### src/rtl/spm_boot_loader_pkg.sv
// spm_boot_loader_pkg: shared encodings for the SPM boot loader and its byte packer.
`default_nettype none

package spm_boot_loader_pkg;

    // SPM port direction encoding, matching the CPU's define.v
    localparam logic SPM_READ  = 1'b1;
    localparam logic SPM_WRITE = 1'b0;

    localparam int HDR_BYTES  = 2;
    localparam int WORD_BYTES = 4;

    typedef enum logic [3:0] {
        ST_IDLE   = 4'd0,
        ST_LEN_LO = 4'd1,
        ST_LEN_HI = 4'd2,
        ST_BYTES  = 4'd3,
        ST_WR     = 4'd4,
        ST_RUN    = 4'd5,
        ST_ERR    = 4'd6,
        ST_RD_REQ = 4'd7,
        ST_RD_CHK = 4'd8
    } state_e;

endpackage

`default_nettype wire

### src/rtl/spm_boot_byte_pack.sv
// spm_boot_byte_pack: little-endian 4-byte word assembler; word_valid_o fires
// combinationally on the accept of the last byte, with word_o complete at that moment.
`default_nettype none

module spm_boot_byte_pack
    import spm_boot_loader_pkg::*;
(
    input  logic        clk,
    input  logic        reset,
    input  logic        clr_i,
    input  logic        accept_i,
    input  logic [7:0]  byte_i,
    output logic [31:0] word_o,
    output logic        word_valid_o
);

    localparam int CNT_BITS = $clog2(WORD_BYTES);

    logic [CNT_BITS-1:0] cnt_q;
    logic [23:0]         sr_q;

    always_ff @(posedge clk or negedge reset) begin
        if (!reset) begin
            cnt_q <= '0;
            sr_q  <= '0;
        end else if (clr_i) begin
            cnt_q <= '0;
            sr_q  <= '0;
        end else if (accept_i) begin
            cnt_q <= cnt_q + CNT_BITS'(1);
            sr_q  <= {byte_i, sr_q[23:8]};
        end
    end

    // The newest byte is the most significant one, so the word never waits a cycle.
    assign word_o       = {byte_i, sr_q};
    assign word_valid_o = accept_i && (cnt_q == CNT_BITS'(WORD_BYTES - 1));

endmodule

`default_nettype wire

### src/rtl/spm_boot_loader.sv
// spm_boot_loader: streams a length-prefixed image into SPM, then raises cpu_en.
// Define SPM_BOOT_LOADER_VERIFY_EN to add a checksum readback pass before release.
`default_nettype none

module spm_boot_loader
    import spm_boot_loader_pkg::*;
#(
    parameter logic [29:0] BASE_ADDR = 30'h0,
    parameter int          CNT_W     = 16,
    parameter int unsigned MAX_WORDS = 32'h1000
) (
    input  logic             clk,
    input  logic             reset,
    input  logic             start,
    input  logic             in_valid,
    input  logic [7:0]       in_data,
    output logic             in_ready,
    output logic [29:0]      test_spm_addr,
    output logic             test_spm_as_,
    output logic             test_spm_rw,
    output logic [31:0]      test_spm_wr_data,
    input  logic [31:0]      test_spm_rd_data,
    output logic             cpu_en,
    output logic             busy,
    output logic             error,
    output logic [CNT_W-1:0] words_done
);

    state_e             state_q;
    logic [7:0]         len_lo_q;
    logic [CNT_W-1:0]   len_q;
    logic [CNT_W-1:0]   words_done_q;
    logic [29:0]        addr_q;
    logic               as_q;
    logic               rw_q;
    logic [31:0]        wr_data_q;
    logic               in_ready_q;
    logic               cpu_en_q;
    logic               busy_q;
    logic               error_q;

    logic               accept;
    logic               pack_clr;
    logic [31:0]        pack_word;
    logic               pack_valid;
    logic [CNT_W-1:0]   len_d;
    logic [CNT_W-1:0]   words_done_d;
    logic [29:0]        wr_addr_d;

    assign accept       = in_valid && in_ready_q;
    assign pack_clr     = (state_q == ST_IDLE) || (state_q == ST_ERR);
    assign len_d        = CNT_W'({in_data, len_lo_q});
    assign words_done_d = words_done_q + CNT_W'(1);
    assign wr_addr_d    = BASE_ADDR + 30'(words_done_q);

`ifdef SPM_BOOT_LOADER_VERIFY_EN
    logic [31:0]      sum_wr_q;
    logic [31:0]      sum_rd_q;
    logic [CNT_W-1:0] rd_idx_q;
    logic [31:0]      sum_rd_d;
    logic [CNT_W-1:0] rd_idx_d;

    assign sum_rd_d = sum_rd_q + test_spm_rd_data;
    assign rd_idx_d = rd_idx_q + CNT_W'(1);
`else
    logic w_unused_rd;
    assign w_unused_rd = ^test_spm_rd_data;
`endif

    spm_boot_byte_pack u_pack (
        .clk          (clk),
        .reset        (reset),
        .clr_i        (pack_clr),
        .accept_i     (accept && (state_q == ST_BYTES)),
        .byte_i       (in_data),
        .word_o       (pack_word),
        .word_valid_o (pack_valid)
    );

    always_ff @(posedge clk or negedge reset) begin
        if (!reset) begin
            state_q      <= ST_IDLE;
            len_lo_q     <= '0;
            len_q        <= '0;
            words_done_q <= '0;
            addr_q       <= BASE_ADDR;
            as_q         <= 1'b1;
            rw_q         <= SPM_READ;
            wr_data_q    <= '0;
            in_ready_q   <= 1'b0;
            cpu_en_q     <= 1'b0;
            busy_q       <= 1'b0;
            error_q      <= 1'b0;
`ifdef SPM_BOOT_LOADER_VERIFY_EN
            sum_wr_q     <= '0;
            sum_rd_q     <= '0;
            rd_idx_q     <= '0;
`endif
        end else begin
            case (state_q)
                ST_IDLE, ST_ERR: begin
                    if (start) begin
                        state_q      <= ST_LEN_LO;
                        busy_q       <= 1'b1;
                        error_q      <= 1'b0;
                        words_done_q <= '0;
                        addr_q       <= BASE_ADDR;
                        in_ready_q   <= 1'b1;
`ifdef SPM_BOOT_LOADER_VERIFY_EN
                        sum_wr_q     <= '0;
`endif
                    end
                end
                ST_LEN_LO: begin
                    if (accept) begin
                        len_lo_q <= in_data;
                        state_q  <= ST_LEN_HI;
                    end
                end
                ST_LEN_HI: begin
                    if (accept) begin
                        len_q <= len_d;
                        if (len_d == '0) begin
                            state_q    <= ST_RUN;
                            in_ready_q <= 1'b0;
                            cpu_en_q   <= 1'b1;
                            busy_q     <= 1'b0;
                        end else if (32'(len_d) > MAX_WORDS) begin
                            state_q    <= ST_ERR;
                            in_ready_q <= 1'b0;
                            error_q    <= 1'b1;
                            busy_q     <= 1'b0;
                        end else begin
                            state_q <= ST_BYTES;
                        end
                    end
                end
                ST_BYTES: begin
                    if (pack_valid) begin
                        state_q    <= ST_WR;
                        in_ready_q <= 1'b0;
                        as_q       <= 1'b0;
                        rw_q       <= SPM_WRITE;
                        addr_q     <= wr_addr_d;
                        wr_data_q  <= pack_word;
                    end
                end
                ST_WR: begin
                    words_done_q <= words_done_d;
                    rw_q         <= SPM_READ;
`ifdef SPM_BOOT_LOADER_VERIFY_EN
                    sum_wr_q     <= sum_wr_q + wr_data_q;
`endif
                    if (words_done_d == len_q) begin
`ifdef SPM_BOOT_LOADER_VERIFY_EN
                        state_q  <= ST_RD_REQ;
                        as_q     <= 1'b0;
                        addr_q   <= BASE_ADDR;
                        rd_idx_q <= '0;
                        sum_rd_q <= '0;
`else
                        state_q  <= ST_RUN;
                        as_q     <= 1'b1;
                        cpu_en_q <= 1'b1;
                        busy_q   <= 1'b0;
`endif
                    end else begin
                        state_q    <= ST_BYTES;
                        as_q       <= 1'b1;
                        in_ready_q <= 1'b1;
                    end
                end
`ifdef SPM_BOOT_LOADER_VERIFY_EN
                ST_RD_REQ: begin
                    as_q    <= 1'b1;
                    state_q <= ST_RD_CHK;
                end
                ST_RD_CHK: begin
                    sum_rd_q <= sum_rd_d;
                    if (rd_idx_d == len_q) begin
                        busy_q <= 1'b0;
                        if (sum_rd_d == sum_wr_q) begin
                            state_q  <= ST_RUN;
                            cpu_en_q <= 1'b1;
                        end else begin
                            state_q <= ST_ERR;
                            error_q <= 1'b1;
                        end
                    end else begin
                        rd_idx_q <= rd_idx_d;
                        addr_q   <= BASE_ADDR + 30'(rd_idx_d);
                        as_q     <= 1'b0;
                        state_q  <= ST_RD_REQ;
                    end
                end
`endif
                ST_RUN: begin
                    as_q <= 1'b1;
                end
                default: begin
                    state_q <= ST_IDLE;
                end
            endcase
        end
    end

    assign in_ready         = in_ready_q;
    assign test_spm_addr    = addr_q;
    assign test_spm_as_     = as_q;
    assign test_spm_rw      = rw_q;
    assign test_spm_wr_data = wr_data_q;
    assign cpu_en           = cpu_en_q;
    assign busy             = busy_q;
    assign error            = error_q;
    assign words_done       = words_done_q;

endmodule

`default_nettype wire
### config.mk
export PLATFORM = ihp-sg13g2
export DESIGN_NAME = spm_boot_loader
export DESIGN_NICKNAME = d
export VERILOG_FILES = /design/src/rtl/spm_boot_loader_pkg.sv /design/src/rtl/spm_boot_byte_pack.sv /design/src/rtl/spm_boot_loader.sv
export SDC_FILE = /design/constraint.sdc
export NUM_CORES = 1
export LEC_CHECK = 0
export ABC_AREA = 1
export BUFFER_PORTS_ARGS = -buffer_cell sg13g2_buf_2
export CAP_MARGIN = 10
export CORE_UTILIZATION = 49
export CTS_CLUSTER_SIZE = 6
export DETAILED_ROUTE_END_ITERATION = 16
export PLACE_DENSITY = 0.76
export SYNTH_ARGS = -nofsm -noshare
export SYNTH_HDL_FRONTEND = slang
export SYNTH_SLANG_ARGS = --single-unit
### constraint.sdc
create_clock -name clk -period 1.8 [get_ports clk]
set_clock_uncertainty 0.1 [all_clocks]
set_input_delay 0.09 -clock clk [delete_from_list [all_inputs] [get_ports clk]]
set_output_delay 0.09 -clock clk [all_outputs]
set_load 0.02 [all_outputs]
---- Word-level counts from Yosys, hierarchy flattened ----
Index checks and enable logic that the tools add are counted.
word-level totals
  register bits ........................... 138
  latch bits .............................. 0
  bits in writable memories ............... 0
  ROM bits ................................ 0
  bits of input ports ..................... 44
  memories kept ........................... 0
cells by class
  $add $sub $neg .......................... 2
  $mul .................................... 0
  div/mod/pow operators ................... 0
  magnitude comparators ................... 1
  equal/unequal tests ..................... 18
  shifts and indexed selects .............. 0
  mux-type cells .......................... 37
  bitwise logic cells ..................... 1
  reduce and logical (&&, ||, !) cells .... 29
operator list
  cell                                                  number
  two-way mux 30 bit                                    2
  case mux 30 bit (2 select lines)                      1
  two-way mux 24 bit                                    2
  case mux 16 bit (2 select lines)                      1
  case mux 4 bit (6 select lines)                       1
  != test 2 bit, second input constant                  9
  adder 16 x 1 -> 16 bit, second input constant         1
  == test 16 bit                                        1
  > comparator 16 x 13 -> 1 bit, second input constant  1
  zero test 16 bit                                      1
  two-way mux 16 bit                                    1
  two-way mux 4 bit                                     4
  AND reduction 5 bit                                   3
  two-way mux 1 bit                                     14
  nonzero test 2 bit                                    7
  == test 4 x 3 -> 1 bit, second input constant         3
  AND reduction 2 bit                                   6
  two-way mux 3 bit                                     3
  == test 4 x 2 -> 1 bit, second input constant         2
  case mux 1 bit (2 select lines)                       4
  AND reduction 6 bit                                   1
  == test 4 x 1 -> 1 bit, second input constant         1
  zero test 4 bit                                       1
  two-way mux 2 bit                                     2
  other kinds (13)                                      16

---- Longest topological paths before layout ----
Gate-level depths: netlist of run 1.
  depth after elaboration ................. 5
  mapped depth ............................ 22

---- Cells and area by module ----
A second synthesis of run 1 with hierarchy kept.
unflattened totals
  cell total of the unflattened synthesis .. 572
  area, all modules ....................... 10071.6 sq um
modules (own cells, without submodules)
  module              times used  cells an instance  area an instance (sq um)
  spm_boot_loader     1           458                8093.9
  spm_boot_byte_pack  1           114                1977.7

---- Worst setup path after synthesis of run 1 ----
Ideal clock, no wire load.
  path type ............................... register to register
  from .................................... register words_done_q[0] (netlist: words_done[0])
  to ...................................... register in_ready_q (netlist: in_ready)
  library setup time ...................... 118 ps
  data arrival time ....................... 1709 ps
  data required time ...................... 1582 ps
  slack ................................... -127 ps
  stages on the path, launching flop included .. 14
  period minus slack after synthesis ...... 1927 ps
  cells stage by stage .................... dfrbpq_1 buf_16 nand2_2 nor3_2 nand4_1 nor3_2 nand4_1 nor3_2 xnor2_1 xor2_1 nand4_1 nand2_1 nand2_1 nand2_1
between the ends
  cells in the longest elaborated chain, start to end .. 4
RTL lines
  what                                  RTL line                text
  start: declaration                    spm_boot_loader.sv:32   logic [CNT_W-1:0] words_done_q;
  start signal: assignment              spm_boot_loader.sv:149  words_done_q <= words_done_d;
  adder 16 x 1 -> 16 bit                spm_boot_loader.sv:53   assign words_done_d = words_done_q + CNT_W'(1);
  == test 16 bit                        spm_boot_loader.sv:154  if (words_done_d == len_q) begin
  != test 2 bit (no source line)        --
  AND reduction 6 bit (no source line)  --
  end signal: assignment                spm_boot_loader.sv:90   in_ready_q <= 1'b0;
  end signal: assignment                spm_boot_loader.sv:141  in_ready_q <= 1'b0;
  end signal: assignment                spm_boot_loader.sv:170  in_ready_q <= 1'b1;
  end: declaration                      spm_boot_loader.sv:37   logic in_ready_q;
Every way passes these cells.
A chain may end at the register's enable or synchronous reset.

---- Worst setup path after layout of run 1 ----
  from .................................... register words_done_q[0] (netlist: words_done[0])
  to ...................................... register state_q[2]
between the ends
  cells in the longest elaborated chain, start to end .. 4
RTL lines
  what                             RTL line                text
  adder 16 x 1 -> 16 bit           spm_boot_loader.sv:53
  == test 16 bit                   spm_boot_loader.sv:154
  two-way mux 3 bit                spm_boot_loader.sv:154
  case mux 4 bit (6 select lines)  spm_boot_loader.sv:100  case (state_q)
  end signal: assignment           spm_boot_loader.sv:103  state_q <= ST_LEN_LO;
  end signal: assignment           spm_boot_loader.sv:162  state_q <= ST_RUN;
  end signal: assignment           spm_boot_loader.sv:168  state_q <= ST_BYTES;
  end: declaration                 spm_boot_loader.sv:29   state_e state_q;
Every way passes these cells.

==> load_flow_metrics.sql, run 1 <==
INSERT INTO impl_metrics (metric_group, metric, value, unit) VALUES
('status', 'status', 'finished, violations left', ''),
('status', 'failing_checks', 'fanout limit, setup timing', ''),
('global_route', 'antenna_violations_before_repair', '0', ''),
('critical_path', 'critical_path.startpoint_type', 'flop', ''),
('critical_path', 'cp_data_required_time', '1.94', 'ns'),
('pwr', 'part_of_the_power_in_registers', '46.3', '%'),
('timing', 'post-route-period-util', '107', '%'),
('routing', 'via_count_of_the_routed_design', '4684', ''),
('routing', 'route.final.wire_length', '20.4', 'mm'),
('global_route', 'gr-usage-all-layers', '8.95', '%'),
('cts', 'clock_sinks', '123', ''),
('pwr', 'switching_share', '25.3', '%'),
('critical_path', 'depth_of_the_critical_timing_path_with_buffers_and_inverters_included', '14', ''),
('critical_path', 'worst_r2r_path_depth', '14', ''),
('cts', 'clock_tree.root_cell', 'sg13g2_buf_8', ''),
('critical_path', 'critPathMaxFanout', '4', ''),
('synth', 'netlist_area', '0.00995', 'mm^2'),
('floorplanning', 'pin_count', '128', ''),
('layout', 'utilization', '65.3', '%'),
('synth', 'post-synth-top-area-cell', 'sg13g2_dfrbpq_1', ''),
('critical_path', 'worst_path_max_delay_cell', 'sg13g2_dfrbpq_2', ''),
('critical_path', 'rrSetupSlack', '-0.12', 'ns'),
('critical_path', 'critical_path_cell_sequence', 'nand3_1 -> nor3_2 -> nand4_1 -> nor3_2 -> buf_2 -> nand2_1 -> nand2_2 -> nand2_2 -> xor2_1 -> nand3_1 -> nor2b_2 -> nand4_1 -> buf_1 -> a22oi_1', ''),
('floorplanning', 'fp.dieW', '177', 'um'),
('timing', 'unrepaired_setup_endpoints_after_global_routing', 'yes', ''),
('timing', 'max_freq', '0.521', 'GHz'),
('timing', 'finalCriticalPeriod', '1.92', 'ns'),
('pwr', 'pwr-share-comb', '20.4', '%'),
('routing', 'drt_first_pass_iters', '5', ''),
('timing', 'pins_over_slew_limit', '0', ''),
('pwr', 'ir_drop', '28.5', 'mV'),
('cts', 'cts-htree-levels', '5', ''),
('synth', 'synth_seq_cells', '123', ''),
('hold_path', 'hold_start', 'in_valid', ''),
('pwr', 'cellLeakagePower', '537', 'nW'),
('layout', 'layout.nets', '846', ''),
('layout', 'layout-drive-gt1-share', '21.3', '%'),
('critical_path', 'cp-startpoint', 'words_done[0]', ''),
('global_route', 'first_pass_grt_wire_length', '32.2', 'mm'),
('placed_design', 'port_buffers', '81', ''),
('timing', 'timing.final.setup_violations', '5', ''),
('timing', 'setup_ws_post_layout', '-0.119', 'ns'),
('pwr', 'power_per_cell_area', '853', 'mW/mm^2'),
('placed_design', 'detailedPlace.worstSlack', '-0.0848', 'ns'),
('floorplanning', 'std_cell_rows', '37', ''),
('global_route', 'grt_overflow', '0', ''),
('pwr', 'net_switching_power', '2.79', 'mW'),
('pwr', 'proportion_of_power_drawn_by_the_clock_network', '33.3', '%'),
('cts', 'cts_tree', 'built', ''),
('floorplanning', 'die_h', '177', 'um'),
('synth', 'synth_largest_type_area_fraction', '60.6', '%'),
('synth', 'syn_inst', '582', ''),
('timing', 'final-hold-violation-count', '0', ''),
('routing', 'drt.antenna.violating_nets', '0', ''),
('critical_path', 'timing.critical_path.slowest_cell_delay', '0.20', 'ns'),
('layout', 'area_growth_syn_to_layout', '30.4', '%'),
('synth', 'syn-mean-instance-area', '17.1', 'um^2'),
('routing', 'route.detailed.vias_per_inst', '5.81', ''),
('timing', 'max_fanout_violation_count', '1', ''),
('cts', 'clk_transition_reported_paths', '0.02', 'ns'),
('global_route', 'grt_pass1_vias', '4783', ''),
('pwr', 'internal-power', '8.27', 'mW'),
('critical_path', 'worst_r2r_startpoint', 'words_done[0]', ''),
('global_route', 'grt_start_max_net_pins', '17', ''),
('critical_path', 'critical_path_capture_point', 'state_q[2]', ''),
('floorplanning', 'well_tap_count', '0', ''),
('critical_path', 'crit_arrival', '2.06', 'ns'),
('floorplanning', 'core-area', '0.0199', 'mm^2'),
('synth', 'yosys_warnings', '1', ''),
('timing', 'worst-slew-pin-transition', '0.409', 'ns'),
('routing', 'route.detailed.wl_per_inst', '25.3', 'um');
[power by group through the flow]
stage / Sequential [mW] / Combinational (mW) / Clock [mW]
final: 5.12 / 2.26 / 3.68
after global routing: 5.19 / 2.50 / 3.84
after CTS: 5.12 / 2.23 / 3.69
after detailed placement: 5.13 / 2.15 / 0
after global placement: 5.11 / 2.07 / 0
after floorplan: 5.24 / 1.20 / 0
[cell usage after synthesis, drive strengths merged]
cell type and instances:
a21oi 32, a22oi 4, and3 1, buf 35
dfrbpq 123, inv 62, mux2 15, nand2 128
nand2b 3, nand3 18, nand4 6, nor2 50
nor2b 2, nor3 10, nor4 4, o21ai 73
tielo 1, xnor2 9, xor2 6
[worst reg2reg max path: stages (launching register included)]
cell             delay, ns
sg13g2_dfrbpq_2       0.20
sg13g2_nand3_1        0.14
sg13g2_nor3_2         0.10
sg13g2_nand4_1        0.18
sg13g2_nor3_2         0.15
sg13g2_buf_2          0.11
sg13g2_nand2_1        0.08
sg13g2_nand2_2        0.05
sg13g2_nand2_2        0.06
sg13g2_xor2_1         0.09
sg13g2_nand3_1        0.11
sg13g2_nor2b_2        0.09
sg13g2_nand4_1        0.17
sg13g2_buf_1          0.11
sg13g2_a22oi_1        0.06
[state kept, by name (all words and copies together), names as in the netlist]
register          cells
len_q                16
cpu_en                1
test_spm_addr        16
state_q               3
len_lo_q              8
u_pack.cnt_q          2
error                 1
test_spm_wr_data     32
busy                  1
in_ready              1
test_spm_as_          1
test_spm_rw           1
words_done           16
u_pack.sr_q          24
[layout make-up]
class	instances	area, um^2
tie cells	14	102
flip-flops and latches	123	6030
fillers	919	6900
inverters	62	348
multi-input cells	361	3300
clock buffers	50	1510
clock inverters	5	27.2
repair buffers	191	1650
[worst min-delay path by stage]
stage / cells after the start / slack (ns) / end
final: 5 / 0.06 / error
after global routing: 5 / 0.06 / error
after CTS: 2 / 0.001 / len_lo_q[6]
after detailed placement: 2 / 0.16 / error
after global placement: 2 / 0.15 / error
after floorplan: 1 / 0.07 / error
[repair_timing]
item                                   4_1_cts  5_1_grt
pin swaps                                    8        2
endpoints found under the hold margin       38        1
setup buffers                                3        1
hold buffers                                 9        1
setup endpoints to repair                    5       32
gates resized for setup                     16       12
[routing by layer]
metal / track usage [%] / vias to the layer above / wire [um]
Metal5: 0 / - / 9
Metal3: 13.6 / 112 / 8820
Metal1: - / 2415 / -
Metal2: 23.1 / 2155 / 10900
Metal4: 0.101 / 2 / 610
[stage by stage]
stage	hold slack [ns]	cell area, um^2	cells	TNS [ns]
4_1_cts	0.00131	12900	804	-0.368
2_1_floorplan	0.0692	10000	595	-0.258
6_report	0.0563	13000	806	-0.495
3_3_place_gp	0.152	11200	737	-0.197
3_5_place_dp	0.163	11200	737	-0.374
5_1_grt	0.0601	13000	806	-1.26
[kinds of logic after synthesis]
kind of cell    share of synthesized area (%)
compound gates                           10.0
flops                                    60.6
buf+inv                                  6.80
xor+xnor                                 2.19
mux                                      2.74
other cells                            0.0730
simple gates                             17.6
No activity file was read; power rests on OpenSTA's default activity.
==> inputs of run 2 (changes only) <==
ABC_AREA = 0   (was 1)
CORE_UTILIZATION = 50   (was 49)
==> load_flow_metrics.sql, run 2 <==
INSERT INTO impl_metrics (metric_group, metric, value, unit) VALUES
('hold_path', 'timing.hold.worst_endpoint', 'error', ''),
('cts', 'clk_transition_reported_paths', '0.02', 'ns'),
('layout', 'layout-drive-gt1-share', '19.0', '%'),
('synth', 'netlist_top_cells_area', 'sg13g2_dfrbpq_1 (54%), sg13g2_mux2_1 (9.4%), sg13g2_a22oi_1 (3.9%)', ''),
('layout', 'ant_cells', '0', ''),
('floorplanning', 'pin_count', '128', ''),
('run', 'max-cap-violations', '0', ''),
('global_route', 'grt_start_max_net_pins', '17', ''),
('timing', 'max_freq', '0.599', 'GHz'),
('placed_design', 'post-dp-hpwl', '16.5', 'mm'),
('timing', 'setup-tns-final', '0', 'ns'),
('synth', 'synth_seq_area_share', '53.9', '%'),
('routing', 'route.final.wire_length', '22.1', 'mm'),
('routing', 'drt_first_iter_violations', '272', ''),
('global_route', 'grt_pass1_vias', '5102', ''),
('global_route', 'first_pass_grt_wire_length', '34.6', 'mm'),
('timing', 'finalHoldWorstSlack', '0.0219', 'ns'),
('synth', 'synth.most_common_cell', 'sg13g2_dfrbpq_1', ''),
('timing', 'unrepaired_setup_endpoints_after_global_routing', 'no', ''),
('synth', 'post-synth-top-area-cell', 'sg13g2_dfrbpq_1', ''),
('cts', 'clock_tree.buffer_depth', '3', ''),
('status', 'status', 'finished, violations left', ''),
('layout', 'regArea', '0.00603', 'mm^2'),
('layout', 'most_frequent_standard_cell_in_the_layout_excluding_fill_and_tap_cells', 'sg13g2_dfrbpq_1', ''),
('critical_path', 'timing.critical_path.slowest_cell_delay', '0.24', 'ns'),
('critical_path', 'worst_path_max_delay_cell', 'sg13g2_or2_2', ''),
('routing', 'route.detailed.wl_per_inst', '28.5', 'um'),
('routing', 'via_count_of_the_routed_design', '4969', ''),
('critical_path', 'reg2reg_to', 'test_spm_wr_data[14]', ''),
('floorplanning', 'std_cell_rows', '39', ''),
('status', 'failing_checks', 'fanout limit', ''),
('timing', 'pins_over_slew_limit', '0', ''),
('global_route', 'gr-usage-all-layers', '8.86', '%'),
('synth', 'yosys_warnings', '1', ''),
('cts', 'clkLatencyLatePin', '0.37', 'ns'),
('timing', 'slew_headroom', '87.1', '%'),
('pwr', 'cellLeakagePower', '635', 'nW'),
('synth', 'synth_largest_type_area_fraction', '53.9', '%'),
('pwr', 'ir_drop', '55.6', 'mV'),
('synth', 'top_cells_by_instance_count_after_synthesis', 'sg13g2_dfrbpq_1 (123), sg13g2_mux2_1 (58), sg13g2_inv_1 (49), sg13g2_o21ai_1 (46), sg13g2_nand2_1 (44)', ''),
('cts', 'cts_tree', 'built', ''),
('routing', 'drt_first_pass_iters', '4', ''),
('floorplanning', 'initial_core_utilization', '50.9', '%'),
('timing', 'max_fanout_violation_count', '1', ''),
('critical_path', 'worst_r2r_startpoint', 'state_q[2]', ''),
('cts', 'cts-htree-levels', '5', ''),
('hold_path', 'hold_start', 'in_valid', ''),
('critical_path', 'critical_path_cell_sequence', 'buf_1 -> nor2b_1 -> nand3_1 -> or2_2 -> buf_1 -> buf_1 -> mux2_1', ''),
('layout', 'largest_register_ff_count', '32', ''),
('critical_path', 'critical_path.startpoint_type', 'flop', ''),
('timing', 'finalCriticalPeriod', '1.67', 'ns'),
('timing', 'worst-slew-pin-transition', '0.322', 'ns'),
('layout', 'layout.nets', '816', ''),
('timing', 'post-route-period-util', '92.8', '%'),
('hold_path', 'hold_path_class', 'in -> reg', ''),
('layout', 'final_cells', '775', ''),
('critical_path', 'critPathMaxFanout', '8', ''),
('synth', 'syn_inst', '598', ''),
('routing', 'drcViolationCount', '0', ''),
('cts', 'clock_sinks', '123', ''),
('hold_path', 'holdPathStages', '5', ''),
('placed_design', 'gpl.final_weighted_congestion', '0.512', ''),
('synth', 'synth_seq_cells', '123', ''),
('layout', 'multi_input_comb_area', '0.00406', 'mm^2'),
('floorplanning', 'dieArea', '0.0340', 'mm^2'),
('critical_path', 'crit_arrival', '1.81', 'ns'),
('placed_design', 'port_buffers', '81', ''),
('synth', 'postSynth.topFlopCell', 'sg13g2_dfrbpq_1', ''),
('synth', 'synth.lib_cells_used.distinct', '36', ''),
('global_route', 'grt_overflow', '0', ''),
('placed_design', 'placed_cells_incl_taps', '704', ''),
('floorplanning', 'core-area', '0.0219', 'mm^2'),
('layout', 'area_growth_syn_to_layout', '21.2', '%'),
('timing', 'timing.final.setup_violations', '0', ''),
('global_route', 'antenna_violations_before_repair', '0', ''),
('critical_path', 'cp_endpoint_kind', 'flop', ''),
('routing', 'route.detailed.vias_per_inst', '6.41', ''),
('floorplanning', 'well_tap_count', '0', ''),
('critical_path', 'path_common_cell', 'sg13g2_buf_1', ''),
('pwr', 'power_per_cell_area', '545', 'mW/mm^2'),
('floorplanning', 'die_h', '185', 'um'),
('cts', 'clock_tree.root_cell', 'sg13g2_buf_8', ''),
('cts', 'tritoncts.num_buffers', '49', ''),
('critical_path', 'rrSetupSlack', '0.13', 'ns'),
('layout', 'fillerInstances', '1040', ''),
('synth', 'netlist_area', '0.0112', 'mm^2'),
('critical_path', 'setup.worst_path.class', 'reg -> reg', ''),
('synth', 'syn-mean-instance-area', '18.7', 'um^2'),
('routing', 'drt.antenna.violating_nets', '0', ''),
('layout', 'final_cell_mix', 'sg13g2_dfrbpq_1 (123), sg13g2_buf_2 (86), sg13g2_buf_1 (78)', ''),
('timing', 'final-hold-violation-count', '0', ''),
('floorplanning', 'fp.dieW', '185', 'um'),
('critical_path', 'worst_r2r_path_depth', '7', ''),
('critical_path', 'cp_data_required_time', '1.94', 'ns');
[run 2: changes by cell type in the layout (fill, tap and decap cells not counted), sizes merged, moves of 13 or more]
cell and change:
nor2 -31, nand2 -83, inv -13, mux2 +43
o21ai -27, buf -15, a22oi +36
[run 2: worst max-delay path by stage]
stage | start | end | slack [ns] | cells past startpoint
6_report | state_q[2] | test_spm_wr_data[14] | 0.13 | 7
4_1_cts | words_done[0] | cpu_en | 0.03 | 7
3_3_place_gp | words_done[0] | state_q[2] | 0.14 | 7
5_1_grt | state_q[2] | test_spm_wr_data[15] | 0.002 | 7
3_5_place_dp | words_done[0] | cpu_en | 0.05 | 7
2_1_floorplan | words_done[1] | state_q[2] | 0.23 | 9
[run 2: critical path: cells and delay by family (launching register included)]
kind,cells,cell delay (ns)
buffers and inverters,3,0.48
flip-flops,1,0.19
multiplexers,1,0.19
AND/OR/NAND/NOR,3,0.60
[run 2: cell type report]
class,instances,area share [%]
sequential,123,44.5
multi-input combinational,359,30.0
timing repair buffer,176,11.5
clock buffer,49,11.1
inverter,49,1.97
tie,14,0.750
clock inverter,5,0.201
[run 2: cells by family (layout without fill, tap and decap cells)]
family | after synthesis | in the layout | synth area share (%)
buffers and inverters | 115 | 279 | 9.66
muxes | 58 | 58 | 9.42
AOI/OAI and AO/OA | 122 | 122 | 11.1
DFF | 123 | 123 | 53.9
and+or+nand+nor | 165 | 165 | 14.0
xor gates and xnor gates | 14 | 14 | 1.82
other | 1 | 14 | 0.0650
[run 2: power breakdown]
group          internal (mW)  total [mW]  switching (mW)
Clock                   2.64        3.65            1.01
Combinational         0.0266      0.0973          0.0706
Sequential              3.63        3.63               0
[run 2: what timing repair did]
item / in CTS / in global routing
setup buffers: 0 / 8
resized for setup: 0 / 1
endpoints found under the hold margin: 31 / 0
endpoints found under the setup margin: 0 / 14
hold buffers: 9 / 0
[run 2: layer usage]
| layer | global-route usage [%] | routed length [um] | up-vias |
|---|---|---|---|
| Metal1 | - | - | 2516 |
| Metal2 | 22.8 | 11800 | 2290 |
| Metal3 | 13.4 | 9470 | 163 |
| Metal4 | 0.251 | 818 | 0 |
| Metal5 | 0 | 0 | - |
[run 2: stage by stage]
step / util (%) / cell area, um^2 / power [mW] / setup slack (ns)
after detailed placement: 53.7 / 11800 / 3.74 / 0.0535
final: 61.7 / 13500 / 7.38 / 0.130
after global placement: 53.7 / 11800 / 3.74 / 0.138
after floorplan: - / 11300 / 3.69 / 0.231
after global routing: 61.7 / 13500 / 7.56 / 0.00222
after CTS: 61.4 / 13500 / 7.41 / 0.0308
==> inputs of run 3 (changes only) <==
CORE_UTILIZATION = 30   (was 50)
PLACE_DENSITY = 0.49   (was 0.76)
REMOVE_ABC_BUFFERS = 1   (was not set)
==> load_flow_metrics.sql, run 3 (synthesized netlist as in run 2, its figures left out) <==
INSERT INTO impl_metrics (metric_group, metric, value, unit) VALUES
('critical_path', 'cp-startpoint', 'words_done[0]', ''),
('timing', 'setup_ws_post_layout', '0.152', 'ns'),
('global_route', 'grt_pass1_vias', '5119', ''),
('routing', 'route.final.wire_length', '23.7', 'mm'),
('layout', 'utilization', '37.1', '%'),
('floorplanning', 'initial_core_utilization', '30.7', '%'),
('floorplanning', 'well_tap_count', '0', ''),
('cts', 'clock_tree.buffer_depth', '3', ''),
('floorplanning', 'pin_count', '128', ''),
('timing', 'pins_over_slew_limit', '0', ''),
('floorplanning', 'core-area', '0.0364', 'mm^2'),
('routing', 'drt_first_pass_iters', '4', ''),
('cts', 'cts_resized', '0', ''),
('global_route', 'grt_start_max_net_pins', '17', ''),
('pwr', 'ir_drop', '6.26', 'mV'),
('critical_path', 'worst_r2r_startpoint', 'words_done[0]', ''),
('timing', 'worst-slew-pin-transition', '0.309', 'ns'),
('layout', 'largest_register_ff_count', '32', ''),
('floorplanning', 'dieArea', '0.0520', 'mm^2'),
('layout', 'multi_input_comb_area', '0.00406', 'mm^2'),
('layout', 'most_frequent_standard_cell_in_the_layout_excluding_fill_and_tap_cells', 'sg13g2_dfrbpq_1', ''),
('global_route', 'grt_overflow', '0', ''),
('cts', 'cts-htree-levels', '5', ''),
('global_route', 'antenna_violations_before_repair', '0', ''),
('timing', 'slew_headroom', '87.7', '%'),
('critical_path', 'cp_data_required_time', '1.95', 'ns'),
('timing', 'finalCriticalPeriod', '1.65', 'ns'),
('critical_path', 'critPathMaxFanout', '6', ''),
('floorplanning', 'die_h', '228', 'um'),
('placed_design', 'port_buffers', '81', ''),
('timing', 'unrepaired_setup_endpoints_after_global_routing', 'no', ''),
('pwr', 'cellLeakagePower', '1510', 'nW'),
('timing', 'max_fanout_violation_count', '1', ''),
('critical_path', 'reg2reg_to', 'state_q[2]', ''),
('pwr', 'power_per_cell_area', '549', 'mW/mm^2'),
('critical_path', 'cp_endpoint_kind', 'flop', ''),
('routing', 'drcViolationCount', '0', ''),
('placed_design', 'detailedPlace.worstSlack', '0.142', 'ns'),
('critical_path', 'rrSetupSlack', '0.15', 'ns'),
('routing', 'drt.antenna.violating_nets', '0', ''),
('timing', 'timing.final.setup_violations', '0', ''),
('routing', 'route.detailed.wl_per_inst', '30.6', 'um'),
('cts', 'clock_sinks', '123', ''),
('floorplanning', 'std_cell_rows', '50', ''),
('hold_path', 'hold_path_class', 'in -> reg', ''),
('layout', 'final_cell_mix', 'sg13g2_dfrbpq_1 (123), sg13g2_buf_1 (84), sg13g2_buf_2 (83)', ''),
('timing', 'final-hold-violation-count', '0', ''),
('layout', 'regArea', '0.00603', 'mm^2'),
('routing', 'metal3WireLength', '10.7', 'mm'),
('layout', 'layout.nets', '817', ''),
('cts', 'cts_tree', 'built', ''),
('routing', 'drt_first_iter_violations', '257', ''),
('run', 'max-cap-violations', '0', ''),
('global_route', 'gr-usage-all-layers', '6.15', '%'),
('status', 'failing_checks', 'fanout limit', ''),
('critical_path', 'critical_path.startpoint_type', 'flop', ''),
('global_route', 'first_pass_grt_wire_length', '36.4', 'mm'),
('timing', 'post-route-period-util', '91.6', '%'),
('cts', 'clock_tree.root_cell', 'sg13g2_buf_8', ''),
('layout', 'layout-drive-gt1-share', '18.2', '%'),
('routing', 'route.detailed.vias_per_inst', '6.30', ''),
('layout', 'ant_cells', '0', ''),
('placed_design', 'gpl.final_weighted_congestion', '0.511', ''),
('cts', 'clk_transition_reported_paths', '0.02', 'ns'),
('routing', 'wl_metal4', '442', 'um'),
('layout', 'fillerInstances', '2290', ''),
('critical_path', 'setup.worst_path.class', 'reg -> reg', ''),
('floorplanning', 'fp.dieW', '228', 'um'),
('timing', 'max_freq', '0.607', 'GHz'),
('critical_path', 'critical_path_capture_point', 'state_q[2]', ''),
('cts', 'tritoncts.num_buffers', '49', ''),
('routing', 'uppermost_layer_routed', 'Metal5', ''),
('placed_design', 'post-dp-hpwl', '17.9', 'mm'),
('layout', 'area_growth_syn_to_layout', '20.9', '%'),
('critical_path', 'worst_r2r_path_depth', '7', ''),
('routing', 'routedLengthmetal2', '12.6', 'mm'),
('status', 'status', 'finished, violations left', ''),
('routing', 'via_count_of_the_routed_design', '4891', ''),
('cts', 'clkLatencyLatePin', '0.37', 'ns'),
('critical_path', 'crit_arrival', '1.80', 'ns');
-- run 3: cell count changes in the layout (fill, tap and decap cells not counted) --
cell	delta
sg13g2_or2_2	-1
sg13g2_buf_1	+6
sg13g2_or2_1	+1
sg13g2_buf_8	-2
sg13g2_buf_2	-3
-- run 3: power by group --
part | switching, mW | internal [mW]
Sequential | 0 | 3.63
Combinational | 0.0720 | 0.0275
Clock | 1.05 | 2.64
Total | 1.12 | 6.30
-- run 3: area by class of cell --
type / count / area share, %
tie cells: 14 / 0.752
flip-flops and latches: 123 / 44.6
clock buffers: 49 / 11.1
clock inverters: 5 / 0.201
inverters: 49 / 1.97
repair buffers: 177 / 11.3
multi-input cells: 359 / 30.1
-- run 3: how the worst min path moves through the flow --
stage | endpoint | cells past startpoint | from
3_3_place_gp | test_spm_addr[10] | 2 | test_spm_addr[10]
3_5_place_dp | test_spm_addr[11] | 2 | test_spm_addr[11]
2_1_floorplan | busy | 0 | reset
6_report | len_q[12] | 4 | in_data[4]
4_1_cts | error | 5 | in_valid
5_1_grt | test_spm_wr_data[28] | 3 | in_data[4]
-- run 3: layer usage --
metal | global-route usage [%] | vias to the layer above
Metal1 | - | 2522
Metal2 | 15.1 | 2279
Metal3 | 9.99 | 88
Metal4 | 0.0337 | 2
Metal5 | 0 | -
-- run 3: timing repair --
item / CTS / global route
endpoints found under the setup margin: 0 / 1
hold endpoints to repair: 34 / 0
hold buffers: 9 / 0
setup buffers: 0 / 2
-- run 3: worst max-delay path: stages, from the launching register on --
cell and delay [ns]:
sg13g2_dfrbpq_1 0.18, sg13g2_nand4_1 0.13, sg13g2_buf_1 0.18, sg13g2_nor4_2 0.28
sg13g2_nand4_1 0.17, sg13g2_nand4_1 0.10, sg13g2_and4_1 0.26, sg13g2_a21o_1 0.14
-- run 3: stage by stage --
| step | setup TNS (ns) | power, mW | hold WS (ns) | instances | instance area (um^2) |
|---|---|---|---|---|---|
| 6_report | 0 | 7.42 | 0.0145 | 776 | 13500 |
| 5_1_grt | 0 | 7.61 | 0.0155 | 776 | 13500 |
| 4_1_cts | 0 | 7.45 | 0.00920 | 774 | 13500 |
| 3_5_place_dp | 0 | 3.75 | 0.191 | 711 | 11800 |
| 3_3_place_gp | 0 | 3.74 | 0.186 | 711 | 11800 |
| 2_1_floorplan | -9.58 | 3.68 | 0.0856 | 545 | 10500 |
